==> config.mk <==
export PLATFORM = ihp-sg13g2
export DESIGN_NAME = branch_resolve_ctrl_flat
export DESIGN_NICKNAME = d
export VERILOG_FILES = /design/src/rtl/branch_resolve_ctrl_pkg.sv /design/src/rtl/branch_resolve_ctrl_if.sv /design/src/rtl/bht_2bit.sv /design/src/rtl/branch_condition.sv /design/src/rtl/branch_resolve_ctrl.sv /design/src/flat_wrapper.sv
export SDC_FILE = /design/constraint.sdc
export NUM_CORES = 1
export LEC_CHECK = 0
export BUFFER_PORTS_ARGS = -buffer_cell sg13g2_buf_2
export CORE_ASPECT_RATIO = 1.25
export CORE_MARGIN = 20
export CORE_UTILIZATION = 45
export DETAILED_ROUTE_END_ITERATION = 10
export GPL_TIMING_DRIVEN = 0
export PLACE_DENSITY = 0.64
export SLEW_MARGIN = 40
export SYNTH_ARGS = -nofsm -noshare
export SYNTH_HDL_FRONTEND = slang
export SYNTH_SLANG_ARGS = --single-unit
==> constraint.sdc <==
create_clock -name clk -period 10.9 [get_ports clk]
set_clock_uncertainty 0.2 [all_clocks]
set_input_delay 1.635 -clock clk [delete_from_list [all_inputs] [get_ports clk]]
set_output_delay 1.635 -clock clk [all_outputs]
set_load 0.005 [all_outputs]
==> src/rtl/branch_resolve_ctrl_pkg.sv <==
// Shared definitions for the EX-stage branch resolver: comparison codes, BHT reset value and
// the FSM state type.
package branch_resolve_ctrl_pkg;

  localparam int unsigned RF_XLEN   = 32;
  localparam int unsigned BR_OPSLEN = 3;

  // Conditional codes follow the RV32 B-type funct3 values; 2 marks jumps, 3 is unused.
  localparam logic [BR_OPSLEN-1:0] BR_OPS_EQ     = 3'd0;
  localparam logic [BR_OPSLEN-1:0] BR_OPS_NE     = 3'd1;
  localparam logic [BR_OPSLEN-1:0] BR_OPS_UNCOND = 3'd2;
  localparam logic [BR_OPSLEN-1:0] BR_OPS_LT     = 3'd4;
  localparam logic [BR_OPSLEN-1:0] BR_OPS_GE     = 3'd5;
  localparam logic [BR_OPSLEN-1:0] BR_OPS_LTU    = 3'd6;
  localparam logic [BR_OPSLEN-1:0] BR_OPS_GEU    = 3'd7;

  localparam logic [1:0] BHT_CNT_RESET = 2'b01;

  typedef enum logic {
    IDLE,
    REDIRECT
  } brc_state_t;

  function automatic logic is_cond_op(logic [BR_OPSLEN-1:0] op);
    return (op == BR_OPS_EQ)  || (op == BR_OPS_NE)  || (op == BR_OPS_LT) ||
           (op == BR_OPS_GE)  || (op == BR_OPS_LTU) || (op == BR_OPS_GEU);
  endfunction

endpackage

==> src/rtl/branch_resolve_ctrl_if.sv <==
// Bundle of EX-stage branch inputs, fetch prediction/redirect signals and statistics.
interface branch_resolve_ctrl_if
  import branch_resolve_ctrl_pkg::*;
#(
  parameter int unsigned XLEN = RF_XLEN
);

  logic                 ex_valid;
  logic [BR_OPSLEN-1:0] ex_br_op;
  logic [XLEN-1:0]      ex_rs1;
  logic [XLEN-1:0]      ex_rs2;
  logic [XLEN-1:0]      ex_pc;
  logic [XLEN-1:0]      ex_target;
  logic                 ex_pred_taken;
  logic [XLEN-1:0]      if_pc;
  logic                 if_pred_taken;
  logic                 redir_valid;
  logic                 redir_ready;
  logic [XLEN-1:0]      redir_pc;
  logic                 flush;
  logic [31:0]          stat_branches;
  logic [31:0]          stat_mispredicts;

  modport master (
    output ex_valid, ex_br_op, ex_rs1, ex_rs2, ex_pc, ex_target, ex_pred_taken, if_pc,
           redir_ready,
    input  if_pred_taken, redir_valid, redir_pc, flush, stat_branches, stat_mispredicts
  );

  modport slave (
    input  ex_valid, ex_br_op, ex_rs1, ex_rs2, ex_pc, ex_target, ex_pred_taken, if_pc,
           redir_ready,
    output if_pred_taken, redir_valid, redir_pc, flush, stat_branches, stat_mispredicts
  );

endinterface

==> src/rtl/bht_2bit.sv <==
// Table of 2-bit saturating counters: combinational read, synchronous update.
module bht_2bit
  import branch_resolve_ctrl_pkg::*;
#(
  parameter int unsigned BHT_ENTRIES = 64,
  localparam int unsigned IDX_W = $clog2(BHT_ENTRIES)
) (
  input  logic             clk,
  input  logic             rst,
  input  logic [IDX_W-1:0] i_rd_idx,
  output logic             o_rd_taken,
  input  logic             i_upd_en,
  input  logic [IDX_W-1:0] i_upd_idx,
  input  logic             i_upd_taken
);

  logic [1:0] r_cnt [BHT_ENTRIES];

  always_ff @(posedge clk or posedge rst) begin
    if (rst) begin
      for (int i = 0; i < int'(BHT_ENTRIES); i++) begin
        r_cnt[i] <= BHT_CNT_RESET;
      end
    end else if (i_upd_en) begin
      if (i_upd_taken && (r_cnt[i_upd_idx] != 2'b11)) begin
        r_cnt[i_upd_idx] <= r_cnt[i_upd_idx] + 2'b01;
      end else if (!i_upd_taken && (r_cnt[i_upd_idx] != 2'b00)) begin
        r_cnt[i_upd_idx] <= r_cnt[i_upd_idx] - 2'b01;
      end
    end
  end

  // Read sees the registered value, so a same-cycle update is not forwarded.
  assign o_rd_taken = r_cnt[i_rd_idx][1];

endmodule

==> src/rtl/branch_condition.sv <==
// Evaluates a branch comparison code on two operands; jumps are always taken.
module branch_condition
  import branch_resolve_ctrl_pkg::*;
#(
  parameter int unsigned XLEN = RF_XLEN
) (
  input  logic [BR_OPSLEN-1:0] i_op,
  input  logic [XLEN-1:0]      i_a,
  input  logic [XLEN-1:0]      i_b,
  output logic                 o_taken
);

  always_comb begin
    o_taken = 1'b0;
    case (i_op)
      BR_OPS_EQ:     o_taken = (i_a == i_b);
      BR_OPS_NE:     o_taken = (i_a != i_b);
      BR_OPS_LT:     o_taken = ($signed(i_a) <  $signed(i_b));
      BR_OPS_GE:     o_taken = ($signed(i_a) >= $signed(i_b));
      BR_OPS_LTU:    o_taken = (i_a <  i_b);
      BR_OPS_GEU:    o_taken = (i_a >= i_b);
      BR_OPS_UNCOND: o_taken = 1'b1;
      default:       o_taken = 1'b0;
    endcase
  end

endmodule

==> src/rtl/branch_resolve_ctrl.sv <==
// EX-stage branch resolver: checks predictions, holds a redirect/flush until fetch accepts it,
// trains the bimodal BHT and counts branches and mispredicts.
module branch_resolve_ctrl
  import branch_resolve_ctrl_pkg::*;
#(
  parameter int unsigned XLEN        = RF_XLEN,
  parameter int unsigned BHT_ENTRIES = 64
) (
  input logic                clk,
  input logic                rst,
  branch_resolve_ctrl_if.slave bus
);

  localparam int unsigned IDX_W = $clog2(BHT_ENTRIES);

  brc_state_t      r_state;
  logic [XLEN-1:0] r_redir_pc;
  logic [31:0]     r_stat_br;
  logic [31:0]     r_stat_mis;

  logic             w_taken;
  logic             w_accept;
  logic             w_mispredict;
  logic [IDX_W-1:0] w_ex_idx;
  logic [IDX_W-1:0] w_if_idx;
  logic             w_unused_if_pc;

  assign w_ex_idx       = bus.ex_pc[IDX_W+1:2];
  assign w_if_idx       = bus.if_pc[IDX_W+1:2];
  assign w_unused_if_pc = ^{bus.if_pc[XLEN-1:IDX_W+2], bus.if_pc[1:0]};

  branch_condition #(
    .XLEN (XLEN)
  ) u_branch_condition (
    .i_op    (bus.ex_br_op),
    .i_a     (bus.ex_rs1),
    .i_b     (bus.ex_rs2),
    .o_taken (w_taken)
  );

  assign w_accept     = (r_state == IDLE) && bus.ex_valid;
  assign w_mispredict = w_taken ^ bus.ex_pred_taken;

  bht_2bit #(
    .BHT_ENTRIES (BHT_ENTRIES)
  ) u_bht (
    .clk         (clk),
    .rst         (rst),
    .i_rd_idx    (w_if_idx),
    .o_rd_taken  (bus.if_pred_taken),
    .i_upd_en    (w_accept && is_cond_op(bus.ex_br_op)),
    .i_upd_idx   (w_ex_idx),
    .i_upd_taken (w_taken)
  );

  always_ff @(posedge clk or posedge rst) begin
    if (rst) begin
      r_state    <= IDLE;
      r_redir_pc <= '0;
      r_stat_br  <= '0;
      r_stat_mis <= '0;
    end else begin
      case (r_state)
        IDLE: begin
          if (w_accept) begin
            r_stat_br <= r_stat_br + 32'd1;
            if (w_mispredict) begin
              r_stat_mis <= r_stat_mis + 32'd1;
              r_redir_pc <= w_taken ? bus.ex_target : (bus.ex_pc + XLEN'(4));
              r_state    <= REDIRECT;
            end
          end
        end
        REDIRECT: begin
          // Anything in EX now is wrong-path; just wait for fetch to take the redirect.
          if (bus.redir_ready) begin
            r_state <= IDLE;
          end
        end
        default: r_state <= IDLE;
      endcase
    end
  end

  assign bus.redir_valid      = (r_state == REDIRECT);
  assign bus.flush            = (r_state == REDIRECT);
  assign bus.redir_pc         = r_redir_pc;
  assign bus.stat_branches    = r_stat_br;
  assign bus.stat_mispredicts = r_stat_mis;

endmodule

==> src/flat_wrapper.sv <==
// flat-port wrapper written by rule: the top's interface ports become plain ports
module branch_resolve_ctrl_flat import branch_resolve_ctrl_pkg::*;
#(
  parameter int unsigned XLEN        = RF_XLEN,
  parameter int unsigned BHT_ENTRIES = 64
)
  (clk, rst, bus_ex_valid, bus_ex_br_op, bus_ex_rs1, bus_ex_rs2, bus_ex_pc, bus_ex_target, bus_ex_pred_taken, bus_if_pc, bus_redir_ready, bus_if_pred_taken, bus_redir_valid, bus_redir_pc, bus_flush, bus_stat_branches, bus_stat_mispredicts);
  branch_resolve_ctrl_if #(.XLEN(XLEN)) bus_i ();
  input logic clk;
  input logic rst;
  input wire logic [$bits(bus_i.ex_valid)-1:0] bus_ex_valid;
  input wire logic [$bits(bus_i.ex_br_op)-1:0] bus_ex_br_op;
  input wire logic [$bits(bus_i.ex_rs1)-1:0] bus_ex_rs1;
  input wire logic [$bits(bus_i.ex_rs2)-1:0] bus_ex_rs2;
  input wire logic [$bits(bus_i.ex_pc)-1:0] bus_ex_pc;
  input wire logic [$bits(bus_i.ex_target)-1:0] bus_ex_target;
  input wire logic [$bits(bus_i.ex_pred_taken)-1:0] bus_ex_pred_taken;
  input wire logic [$bits(bus_i.if_pc)-1:0] bus_if_pc;
  input wire logic [$bits(bus_i.redir_ready)-1:0] bus_redir_ready;
  output wire logic [$bits(bus_i.if_pred_taken)-1:0] bus_if_pred_taken;
  output wire logic [$bits(bus_i.redir_valid)-1:0] bus_redir_valid;
  output wire logic [$bits(bus_i.redir_pc)-1:0] bus_redir_pc;
  output wire logic [$bits(bus_i.flush)-1:0] bus_flush;
  output wire logic [$bits(bus_i.stat_branches)-1:0] bus_stat_branches;
  output wire logic [$bits(bus_i.stat_mispredicts)-1:0] bus_stat_mispredicts;
  assign bus_i.ex_valid = bus_ex_valid;
  assign bus_i.ex_br_op = bus_ex_br_op;
  assign bus_i.ex_rs1 = bus_ex_rs1;
  assign bus_i.ex_rs2 = bus_ex_rs2;
  assign bus_i.ex_pc = bus_ex_pc;
  assign bus_i.ex_target = bus_ex_target;
  assign bus_i.ex_pred_taken = bus_ex_pred_taken;
  assign bus_i.if_pc = bus_if_pc;
  assign bus_i.redir_ready = bus_redir_ready;
  assign bus_if_pred_taken = bus_i.if_pred_taken;
  assign bus_redir_valid = bus_i.redir_valid;
  assign bus_redir_pc = bus_i.redir_pc;
  assign bus_flush = bus_i.flush;
  assign bus_stat_branches = bus_i.stat_branches;
  assign bus_stat_mispredicts = bus_i.stat_mispredicts;
  branch_resolve_ctrl #(.XLEN(XLEN), .BHT_ENTRIES(BHT_ENTRIES)) u_core (.clk(clk), .rst(rst), .bus(bus_i));
endmodule
After elaboration in Yosys (flattened, before gate mapping)
Index checks and enable logic that the tools add are counted.
- register bits after elaboration: 225
- output and inout bits: 99
- logic and storage cells: 128
- add/subtract/negate cells: 5
- order comparisons: 7
- eq/ne operators: 9
- mux-type cells: 18
- bitwise operators: 4
- reductions and logical operators: 17
- operator list (cell ; count):
    $bwmux W128 ; 2
    $mux W128 ; 2
    $add A32 B1 Y32 const B ; 2
    $ge A32 B32 Y1 ; 2
    $lt A32 B32 Y1 ; 2
    $add A32 B3 Y32 const B ; 1
    $eq A32 B32 Y1 ; 1
    $mux W32 ; 1
    $ne A32 B32 Y1 ; 1
    $bmux W2 S6 ; 2
    $ge A7 B7 Y1 const B ; 2
    $not A6 Y7 ; 2
    $demux W2 S6 ; 1
    $eq A3 B3 Y1 const B ; 4
    $mux W2 ; 5
    $lt A7 B1 Y1 const B ; 1
    $pmux W1 S7 ; 1
    $logic_and A1 B1 Y1 ; 5
    $logic_or A1 B1 Y1 ; 5
    $reduce_and A2 Y1 ; 2
    $reduce_bool A2 Y1 ; 2
    $eq A3 B1 Y1 const B ; 1
    $eq A3 B2 Y1 const B ; 1
    $logic_not A3 Y1 ; 1
    9 further kinds ; 11

Logic depth before layout (Yosys ltp)
Gate-level depths: netlist (run 1).
- depth after elaboration: 8
- gate-level depth with buffers: 17

Modules after synthesis
Synthesis (run 1) repeated with hierarchy kept, for this count alone.
- cell total of the unflattened synthesis: 1739
- area total of the unflattened synthesis: 28099.9 µm²
- modules (own cells, without submodules) (module ; times used ; cells an instance ; area each (µm²)):
    bht_2bit ; 1 ; 1019 ; 17025.0
    branch_resolve_ctrl ; 1 ; 491 ; 8861.5
    branch_condition ; 1 ; 229 ; 2213.4

Least setup slack after synthesis (run 1)
No wires, ideal clock.
- path type: input to output
- from: in bus_if_pc[2]
- to: out bus_if_pred_taken
- arrival time: 2.774 ns
- data required time: 9.065 ns
- path slack: 6.291 ns
- stages on the path: 5
- cell sequence: buf_1 -> buf_1 -> mux4_1 -> mux4_1 -> mux4_1
- cells in the longest elaborated chain, start to end: 4
- RTL lines (element ; line ; RTL):
    start: declaration ; flat_wrapper.sv:18 ; input wire logic [$bits(bus_i.if_pc)-1:0] bus_if_pc;
    $not A6 Y7 (implied by the code) ; bht_2bit.sv:34 ; assign o_rd_taken = r_cnt[i_rd_idx][1];
    $bmux W2 S6 ; bht_2bit.sv:34 ;
    $mux W2 (implied by the code) (2 in series) ; bht_2bit.sv:34 ;
    end: declaration ; flat_wrapper.sv:20 ; output wire logic [$bits(bus_i.if_pred_taken)-1:0] bus_if_pred_taken;
No other way between the ends. The select of a mux whose other input is x is not followed.

Worst setup path after layout (run 1)
- from: in bus_ex_pc[2]
- to: reg u_core.u_bht.r_cnt[58] (netlist bit)
- cells in the longest elaborated chain, start to end: 8
- elaborated cells between the ends (all ways): 21
- those cells by class: 2 x add/sub; 2 x order compare; 1 x eq/ne; 9 x mux; 1 x bitwise; 6 x reduce/logical
- RTL lines (element ; line ; RTL):
    start: declaration ; flat_wrapper.sv:15 ; input wire logic [$bits(bus_i.ex_pc)-1:0] bus_ex_pc;
    $not A6 Y7 (implied by the code) * ; -- ;
    $bmux W2 S6 (tied with other cells) ; -- ;
    $mux W2 (implied by the code) / $logic_and A1 B1 Y1 (equally long branches) ; -- ;
    $mux W2 (on tied branches) ; -- ;
    $sub A2 B1 Y2 (tied with other cells) ; bht_2bit.sv:28 ; r_cnt[i_upd_idx] <= r_cnt[i_upd_idx] - 2'b01;
    $bwmux W128 (tied with other cells) ; bht_2bit.sv:28 ;
    $mux W128 / $reduce_bool A2 Y1 (equally long branches) ; -- ;
    $mux W128 / $reduce_and A2 Y1 (equally long branches) ; -- ;
    end signal: indexed assignment ; bht_2bit.sv:26 ; r_cnt[i_upd_idx] <= r_cnt[i_upd_idx] + 2'b01;
    end signal: indexed assignment ; bht_2bit.sv:28 ;
    end: declaration ; bht_2bit.sv:17 ; logic [1:0] r_cnt [BHT_ENTRIES];
Every way passes the cells marked *; elsewhere a longest branch is shown, timed or not. The select of a mux whose other input is x is not followed.
A chain may end at the register's enable or synchronous reset.

==> results by group, run 1 <==
Outcome
  – Outcome: complete, no violations

Drt
  – Number of remaining DRC errors: 0
  – 1st-iter DRT viols: 578
  – Vias after detailed routing: 10,531
  – Final antenna-violating net count: 0
  – WL/cell: 37.0 um
  – Routed wire length: 58,000 um
  – Drt pass-1 iters: 5
  – DR WL Metal4: 2550 um
  – Metal3 routed WL: 26,400 um
  – Routed Metal2 length: 28,900 um
  – Post-DR vias/cell: 6.72

Logic synthesis
  – Synth Cell Area: 23,600 sq um
  – XOR/XNOR share of the synthesized area: 6.34%
  – Most instantiated library cell after synthesis: sg13g2_dfrbpq_1
  – Warnings, synthesis: 1
  – Synthesized-area fraction occupied by ao, oa, aoi and oai cells: 4.87%
  – Most used standard cells in the synthesized netlist: sg13g2_dfrbpq_1 (225), sg13g2_mux2_1 (130), sg13g2_nand3_1 (101), sg13g2_xnor2_1 (73), sg13g2_inv_1 (63)
  – Share of the synthesized area in the top cell type: 46.7%
  – Synthesized instance count: 1,199
  – Simple logic cell fraction of the synthesized area: 17.6%
  – Share of synthesized area spent on multiplexers: 18.7%
  – Proportion of synthesized chip area in sequential cells: 46.7%
  – Top post-synthesis cells by area: sg13g2_dfrbpq_1 (47%), sg13g2_mux2_1 (10%), sg13g2_mux4_1 (8.7%)
  – Post-synth cell types: 35
  – Dominant register cell in the synthesized netlist: sg13g2_dfrbpq_1
  – Combinational family with the most area after synthesis: multiplexers
  – Number of register bits inferred by synthesis: 225
  – Synthesized net count: 1,367
  – Mean cell area of the mapped netlist: 19.7 sq um
  – Library cell occupying the most area in the post-synthesis netlist: sg13g2_dfrbpq_1

Power and ir drop
  – Pwr Total: 2.40 mW
  – Pwr dens: 85.4 nW/um^2
  – Static leakage power: 1670 nW
  – Maximum vdd ir drop: 0.00141 V

Clock network
  – Number of hold buffers added after CTS: 0
  – Number of H-tree branching levels: 3
  – Clock Root Buffer: sg13g2_buf_8
  – Clock sink total: 225
  – Postcts setup bufs: 0
  – CTS clock-pin slew for the worst setup and hold paths: 20 ps
  – Post-CTS resize count: 0
  – Clock tree from TritonCTS: done
  – Maximum number of buffers from clock root to sink: 3
  – Clk Latency, worst-skew pair: 290 ps
  – TritonCTS Buffers: 38

STA
  – Number of max-slew violations in the final report: 0
  – Finish-stage setup viols: 0
  – Minimum period implied by the final worst setup slack: 5350 ps
  – Final hold violation count: 0
  – Pin slew with the least headroom to its limit: 702 ps
  – RSZ-0062 raised after global routing: no
  – Relative max-transition margin: 72.0%
  – Timing-limited maximum frequency: 0.187 GHz
  – Total negative slack: 0 ps
  – Pins over their fanout limit: 0
  – Final period utilization: 49.0%

Layout
  – Syn-to-layout area delta: 19.0%
  – Fraction of final layout cells with drive strength greater than 1: 20.8%
  – Fill cell instance count of the final layout: 2,784
  – Post-Layout Inst Area: 28,100 sq um
  – Net total in the final layout: 1,731
  – Ant diodes: 0

Hold path
  – Start point of the worst min-delay path: u_core.bus.stat_branches[21]
  – Worst min-delay path class: reg -> reg

Floorplan
  – N_taps: 0
  – Initial Utilization: 45.6%
  – Die span in x: 245 um
  – Height of the die: 296 um
  – Count of pins on the block boundary: 267
  – Core Footprint: 51,800 sq um
  – Cell row count: 67
  – Overall die area: 72,500 sq um

Critical path
  – Largest driver fanout on the critical path: 8
  – Element type at the critical path end: flop
  – Worst reg2reg path startpoint: u_core.u_bht.r_cnt[5]
  – Arrival time worst endpoint: 5320 ps
  – Data required time of the worst path: 10,870 ps
  – Register-to-register setup slack: 7890 ps
  – Setup crit start: bus_ex_pc[2]
  – Startpoint kind of the worst setup timing path: primary input
  – Critical path class: in -> reg

Placed design
  – Placed instance area: 26,400 sq um
  – Buffers added on ports: 228
  – Dpl hpwl: 46,100 um
  – Global placer's final weighted congestion: 0.502

Global route
  – Total grt overflow: 0
  – First-pass GRT wire length: 84,900 um
  – Pin count of the biggest net entering global routing: 9
  – GRT Overall Usage: 10.3%
  – Number of antenna violations at the first check in global routing: 0
  – Via count of the first global-routing pass: 10,884

Run
  – Max-cap viol count: 0
cell usage in the layout, fill, tap and decap left out, types with 23 or more instances in the layout:
master,synthesis,layout
sg13g2_dfrbpq_1,225,225
sg13g2_mux4_1,54,54
sg13g2_nand4_1,39,39
sg13g2_o21ai_1,23,23
sg13g2_buf_16,3,36
sg13g2_nand2_1,49,49
sg13g2_buf_1,46,142
sg13g2_nand3_1,101,101
sg13g2_xor2_1,30,30
sg13g2_nor2_1,52,52
sg13g2_nor2b_1,37,37
sg13g2_nand2b_1,42,42
sg13g2_a221oi_1,38,38
sg13g2_buf_2,19,247
sg13g2_xnor2_1,73,73
sg13g2_and2_1,28,28
sg13g2_mux2_1,130,130
sg13g2_inv_1,63,64
cell type report:
| cell class | count | area (sq um) | area share [%] |
|---|---|---|---|
| clock buffer | 42 | 1710 | 6.09 |
| clock inverter | 1 | 5.44 | 0.0194 |
| multi-input combinational | 822 | 11200 | 40.0 |
| buffer | 89 | 1010 | 3.60 |
| timing repair buffer | 324 | 2770 | 9.85 |
| inverter | 63 | 343 | 1.22 |
| sequential | 225 | 11000 | 39.3 |
cells by family after synthesis:
group / count (synthesis)
multiplexers: 184
flip-flops: 225
AO/OA/AOI/OAI: 98
AND/OR/NAND/NOR: 437
buffers and inverters: 152
XOR/XNOR: 103
per-stage QoR:
stage	hold WS, ps	util (%)	cells	setup slack (ps)
after detailed placement	73.3	50.9	1523	5260
after global placement	71.0	49.5	1427	3440
final	81.3	54.2	1566	5550
after floorplan	68.0	-	1199	5050
after global routing	86.1	54.2	1566	5390
after CTS	80.2	54.2	1566	5570
sequential cells by signal, indices dropped and copies added (netlist names):
name and flops:
u_core.bus.stat_mispredicts 32, u_core.bus.stat_branches 32, u_core.bus.redir_pc 32, u_core.bus.flush 1, u_core.u_bht.r_cnt 128
worst paths after layout:
path / endpoint / cells past startpoint
max in group asynchronous: u_core.u_bht.r_cnt[33] / 6
worst min register to register: u_core.bus.stat_branches[21] / 1
worst max-delay path: u_core.u_bht.r_cnt[58] / 18
worst max register to register: u_core.u_bht.r_cnt[58] / 13
min in group asynchronous: u_core.u_bht.r_cnt[88] / 4
worst min-delay path: u_core.bus.stat_branches[21] / 1
worst max-delay path, cell delays in order:
cell             delay, ps
sg13g2_buf_2            80
sg13g2_buf_8            90
sg13g2_buf_1           330
sg13g2_buf_8           180
sg13g2_buf_1           460
sg13g2_mux4_1          310
sg13g2_nand2b_1         60
sg13g2_nand3_1          90
sg13g2_and4_1          260
sg13g2_nand2_2         120
sg13g2_nand3_1         100
sg13g2_a21o_1          120
sg13g2_nand3_1         130
sg13g2_nor4_2          440
sg13g2_buf_8           200
sg13g2_buf_1           240
sg13g2_nand3_1         270
sg13g2_mux2_1          190
report_power, final:
group          internal (mW)  switching (mW)  total [mW]
sequential              1.27          0.0508        1.32
clock                  0.500           0.254       0.755
combinational          0.169           0.154       0.324
metal layers:
layer   GRT usage (%)  vias up  share of wire (%)
Metal2           24.7     4922                 50
Metal1              -     5300                  -
Metal4          0.553       15                4.4
Metal3           16.5      294                 45
Metal5         0.0777        -               0.31
Power figures use the tool's default switching activity.
==> run 2: changes to the inputs <==
--- a/config.mk
+++ b/config.mk
@@ -5,13 +5,14 @@
 export SDC_FILE = /design/constraint.sdc
 export NUM_CORES = 1
 export LEC_CHECK = 0
+export ABC_AREA = 1
 export BUFFER_PORTS_ARGS = -buffer_cell sg13g2_buf_2
 export CORE_ASPECT_RATIO = 1.25
 export CORE_MARGIN = 20
 export CORE_UTILIZATION = 45
 export DETAILED_ROUTE_END_ITERATION = 10
 export GPL_TIMING_DRIVEN = 0
-export PLACE_DENSITY = 0.64
+export PLACE_DENSITY = 0.65
 export SLEW_MARGIN = 40
 export SYNTH_ARGS = -nofsm -noshare
 export SYNTH_HDL_FRONTEND = slang
==> constraint.sdc (replaced) <==
create_clock -name clk -period 5.5 [get_ports clk]
set_clock_uncertainty 0.2 [all_clocks]
set_input_delay 0.825 -clock clk [delete_from_list [all_inputs] [get_ports clk]]
set_output_delay 0.825 -clock clk [all_outputs]
set_load 0.005 [all_outputs]
==> results by group, run 2 <==
Outcome
  – Outcome: complete, no violations (unchanged)

Critical path
  – Largest driver fanout on the critical path: 8 (unchanged)
  – Bufs and invs on worst path: 13 (was 7)
  – Critical path class: in -> reg (unchanged)
  – Slowest library cell on the worst path: sg13g2_inv_1 (was sg13g2_buf_1)
  – Startpoint kind of the worst setup timing path: primary input (unchanged)
  – Register-to-register setup slack: 2690 ps (was 7890 ps)
  – Data required time of the worst path: 5460 ps (was 10,870 ps)
  – Arrival time worst endpoint: 4370 ps (was 5320 ps)
  – Number of cell instances on the worst register-to-register path: 14 (was 13)
  – Endpoint of the most critical register-to-register path: u_core.bus.stat_mispredicts[30] (was u_core.u_bht.r_cnt[58])
  – Element type at the critical path end: flop (unchanged)
  – CP top delay family: buffers and inverters (unchanged)
  – Max incr delay on CP: 310 ps (was 460 ps)
  – Worst-path cell chain: buf_2 > nand2_1 > buf_4 > buf_1 > inv_4 > nand2_2 > buf_4 > buf_1 > inv_1 > buf_1 > buf_1 > a22oi_1 > nand2_1 > o21ai_1 > nand4_1 > nor2_1 > nand2b_1 > nor2b_1 > a21o_1 > buf_1 > buf_1 > buf_1 > buf_1 > o21ai_1 (was buf_2 > buf_8 > buf_1 > buf_8 > buf_1 > mux4_1 > nand2b_1 > nand3_1 > and4_1 > nand2_2 > nand3_1 > a21o_1 > nand3_1 > nor4_2 > buf_8 > buf_1 > nand3_1 > mux2_1)
  – Cell mode on critical path: sg13g2_buf_1 (was sg13g2_nand3_1)
  – Worst reg2reg path startpoint: u_core.bus.stat_mispredicts[0] (was u_core.u_bht.r_cnt[5])

Logic synthesis
  – Number of register bits inferred by synthesis: 225 (unchanged)
  – Library cell occupying the most area in the post-synthesis netlist: sg13g2_dfrbpq_1 (unchanged)
  – Synthesized net count: 1,785 (was 1,367)
  – Dominant register cell in the synthesized netlist: sg13g2_dfrbpq_1 (unchanged)
  – Proportion of synthesized chip area in sequential cells: 48.2% (was 46.7%)
  – Synthesized instance count: 1,617 (was 1,199)
  – Share of the synthesized area in the top cell type: 48.2% (was 46.7%)
  – Most used standard cells in the synthesized netlist: sg13g2_nand2_1 (361), sg13g2_dfrbpq_1 (225), sg13g2_o21ai_1 (222), sg13g2_inv_1 (189), sg13g2_nor2_1 (95) (was sg13g2_dfrbpq_1 (225), sg13g2_mux2_1 (130), sg13g2_nand3_1 (101), sg13g2_xnor2_1 (73), sg13g2_inv_1 (63))
  – Mean cell area of the mapped netlist: 14.1 sq um (was 19.7 sq um)
  – Synth Cell Area: 22,900 sq um (was 23,600 sq um)
  – Warnings, synthesis: 1 (unchanged)
  – Top post-synthesis cells by area: sg13g2_dfrbpq_1 (48%), sg13g2_nand2_1 (11%), sg13g2_o21ai_1 (8.8%) (was sg13g2_dfrbpq_1 (47%), sg13g2_mux2_1 (10%), sg13g2_mux4_1 (8.7%))
  – Post-synth cell types: 31 (was 35)
  – Most instantiated library cell after synthesis: sg13g2_nand2_1 (was sg13g2_dfrbpq_1)

Drt
  – Routed wire length: 62,800 um (was 58,000 um)
  – 1st-iter DRT viols: 919 (was 578)
  – WL/cell: 31.5 um (was 37.0 um)
  – Post-DR vias/cell: 6.35 (was 6.72)
  – Final antenna-violating net count: 0 (unchanged)
  – Vias after detailed routing: 12,638 (was 10,531)
  – Number of remaining DRC errors: 0 (unchanged)
  – Drt pass-1 iters: 5 (unchanged)

Global route
  – Number of antenna violations at the first check in global routing: 0 (unchanged)
  – Pin count of the biggest net entering global routing: 9 (unchanged)
  – First-pass GRT wire length: 91,800 um (was 84,900 um)
  – GRT Overall Usage: 11.4% (was 10.3%)
  – Via count of the first global-routing pass: 12,336 (was 10,884)
  – Total grt overflow: 0 (unchanged)

Clock network
  – Clock tree from TritonCTS: done (unchanged)
  – TritonCTS Buffers: 38 (unchanged)
  – Number of H-tree branching levels: 3 (unchanged)
  – Maximum number of buffers from clock root to sink: 3 (unchanged)
  – CTS clock-pin slew for the worst setup and hold paths: 30 ps (was 20 ps)
  – Clk Latency, worst-skew pair: 300 ps (was 290 ps)
  – Clock sink total: 225 (unchanged)
  – Postcts setup bufs: 0 (unchanged)
  – Post-CTS resize count: 0 (unchanged)
  – Number of hold buffers added after CTS: 0 (unchanged)
  – Clock Root Buffer: sg13g2_buf_8 (unchanged)

Floorplan
  – Count of pins on the block boundary: 267 (unchanged)
  – Initial Utilization: 46.3% (was 45.6%)
  – Cell row count: 65 (was 67)
  – Height of the die: 292 um (was 296 um)
  – N_taps: 0 (unchanged)
  – Core Footprint: 49,400 sq um (was 51,800 sq um)
  – Overall die area: 70,600 sq um (was 72,500 sq um)
  – Die span in x: 242 um (was 245 um)

Layout
  – Net total in the final layout: 2,156 (was 1,731)
  – Ant diodes: 0 (unchanged)
  – Fraction of final layout cells with drive strength greater than 1: 16.0% (was 20.8%)
  – Count of non-filler cells in the finished layout: 1,991 (was 1,566)
  – Register with the most flip-flops: u_core.u_bht.r_cnt (unchanged)
  – Post-Layout Inst Area: 27,400 sq um (was 28,100 sq um)
  – Leading cell type in the layout, fill and taps excluded: sg13g2_nand2_1 (was sg13g2_buf_2)
  – Highest-count cells in the layout ignoring fill and taps: sg13g2_nand2_1 (361), sg13g2_buf_2 (241), sg13g2_dfrbpq_1 (225), sg13g2_o21ai_1 (222), sg13g2_inv_1 (190) (was sg13g2_buf_2 (247), sg13g2_dfrbpq_1 (225), sg13g2_buf_1 (142), sg13g2_mux2_1 (130), sg13g2_nand3_1 (101))
  – Syn-to-layout area delta: 19.9% (was 19.0%)
  – Largest register FFs: 128 (unchanged)
  – Final core occ: 55.5% (was 54.2%)

STA
  – Final hold violation count: 0 (unchanged)
  – Final period utilization: 80.2%
  – RSZ-0062 raised after global routing: no (unchanged)
  – Minimum period implied by the final worst setup slack: 4410 ps
  – Pin slew with the least headroom to its limit: 748 ps (was 702 ps)
  – Finish-stage setup viols: 0 (unchanged)
  – Relative max-transition margin: 70.2% (was 72.0%)
  – Timing-limited maximum frequency: 0.227 GHz
  – Number of max-slew violations in the final report: 0 (unchanged)
  – Pins over their fanout limit: 0 (unchanged)

Hold path
  – Hold Path Depth: 2 (was 1)
  – Sink of the worst hold path: u_core.u_bht.r_cnt[68] (was u_core.bus.stat_branches[21])
  – Worst min-delay path class: reg -> reg (unchanged)
  – Start point of the worst min-delay path: u_core.u_bht.r_cnt[68] (was u_core.bus.stat_branches[21])

Placed design
  – Global placer's final weighted congestion: 0.592 (was 0.502)
  – Buffers added on ports: 234 (was 228)
  – Count of placed standard cells including taps: 1,948 (was 1,523)
  – Placed instance area: 25,700 sq um (was 26,400 sq um)
  – Dpl hpwl: 49,900 um (was 46,100 um)

Run
  – Max-cap viol count: 0 (unchanged)

Power and ir drop
  – Maximum vdd ir drop: 0.00290 V (was 0.00141 V)
  – Pwr Total: 4.73 mW (was 2.40 mW)
  – Static leakage power: 1520 nW (was 1670 nW)
  – Pwr dens: 173 nW/um^2 (was 85.4 nW/um^2)
run 2: cell count changes in the layout (fill, tap and decap cells not counted), sizes merged, moves of 40 or more:
| cell | previous run | this run |
|---|---|---|
| mux2 | 130 | 2 |
| nand3 | 101 | 61 |
| mux4 | 54 | 0 |
| a21oi | 21 | 92 |
| nor2 | 52 | 108 |
| inv | 64 | 192 |
| o21ai | 23 | 222 |
| nand2 | 50 | 368 |
run 2: cell families (layout without fill, tap and decap cells):
family | Yosys count | after routing | synth area share, %
xor+xnor | 66 | 66 | 4.19
buf+inv | 256 | 630 | 6.76
compound gates | 390 | 390 | 16.5
flops | 225 | 225 | 48.2
mux | 2 | 2 | 0.159
simple gates | 678 | 678 | 24.2
run 2: routing by layer:
layer	GRT usage, %	routed length, um
Metal5	0	16
Metal4	0.689	3700
Metal3	18.0	27900
Metal2	28.2	31200
run 2: report_power, final:
part / internal, mW / switching [mW] / total [mW]
registers: 2.50 / 0.105 / 2.60
clock network: 0.990 / 0.508 / 1.50
logic: 0.255 / 0.376 / 0.631
total: 3.74 / 0.989 / 4.73
run 2: final cells by class:
cell class                      count  area, sq um
Clock buffer                       42         1710
Timing Repair Buffer              331         2830
Fill cell                        2776        22000
Multi-Input combinational cell   1136        10300
Inverter                          191         1050
Clock inverter                      1         5.44
Buffer                             65          499
Sequential cell                   225        11000
run 2: through the flow:
stage | TNS [ps] | hold WS [ps] | setup WS (ps)
detailed placement | 0 | 78.5 | 828
finish | 0 | 84.1 | 1090
floorplan | 0 | 65.7 | 459
global route | 0 | 95.2 | 869
CTS | 0 | 86.4 | 1150
global placement | -234350 | 69.2 | -1130
run 2: how the worst max path moves through the flow:
stage                            start                endpoint  slack, ps  depth (start not counted)
after floorplan                    rst        u_core.bus.flush        460                          1
after global placement             rst  u_core.u_bht.r_cnt[42]      -1130                          2
after detailed placement  bus_ex_pc[3]  u_core.u_bht.r_cnt[57]        830                         24
after CTS                 bus_ex_pc[3]  u_core.u_bht.r_cnt[57]       1150                         24
after global routing      bus_ex_pc[3]  u_core.u_bht.r_cnt[57]        870                         24
final                     bus_ex_pc[3]  u_core.u_bht.r_cnt[57]       1090                         24
run 2: tightest hold or removal path: cells and delay by family, from the launching register on:
| kind | cells | cell delay (ps) |
|---|---|---|
| AND/OR/NAND/NOR | 1 | 40 |
| flip-flops | 1 | 170 |
| AO/OA/AOI/OAI | 1 | 40 |
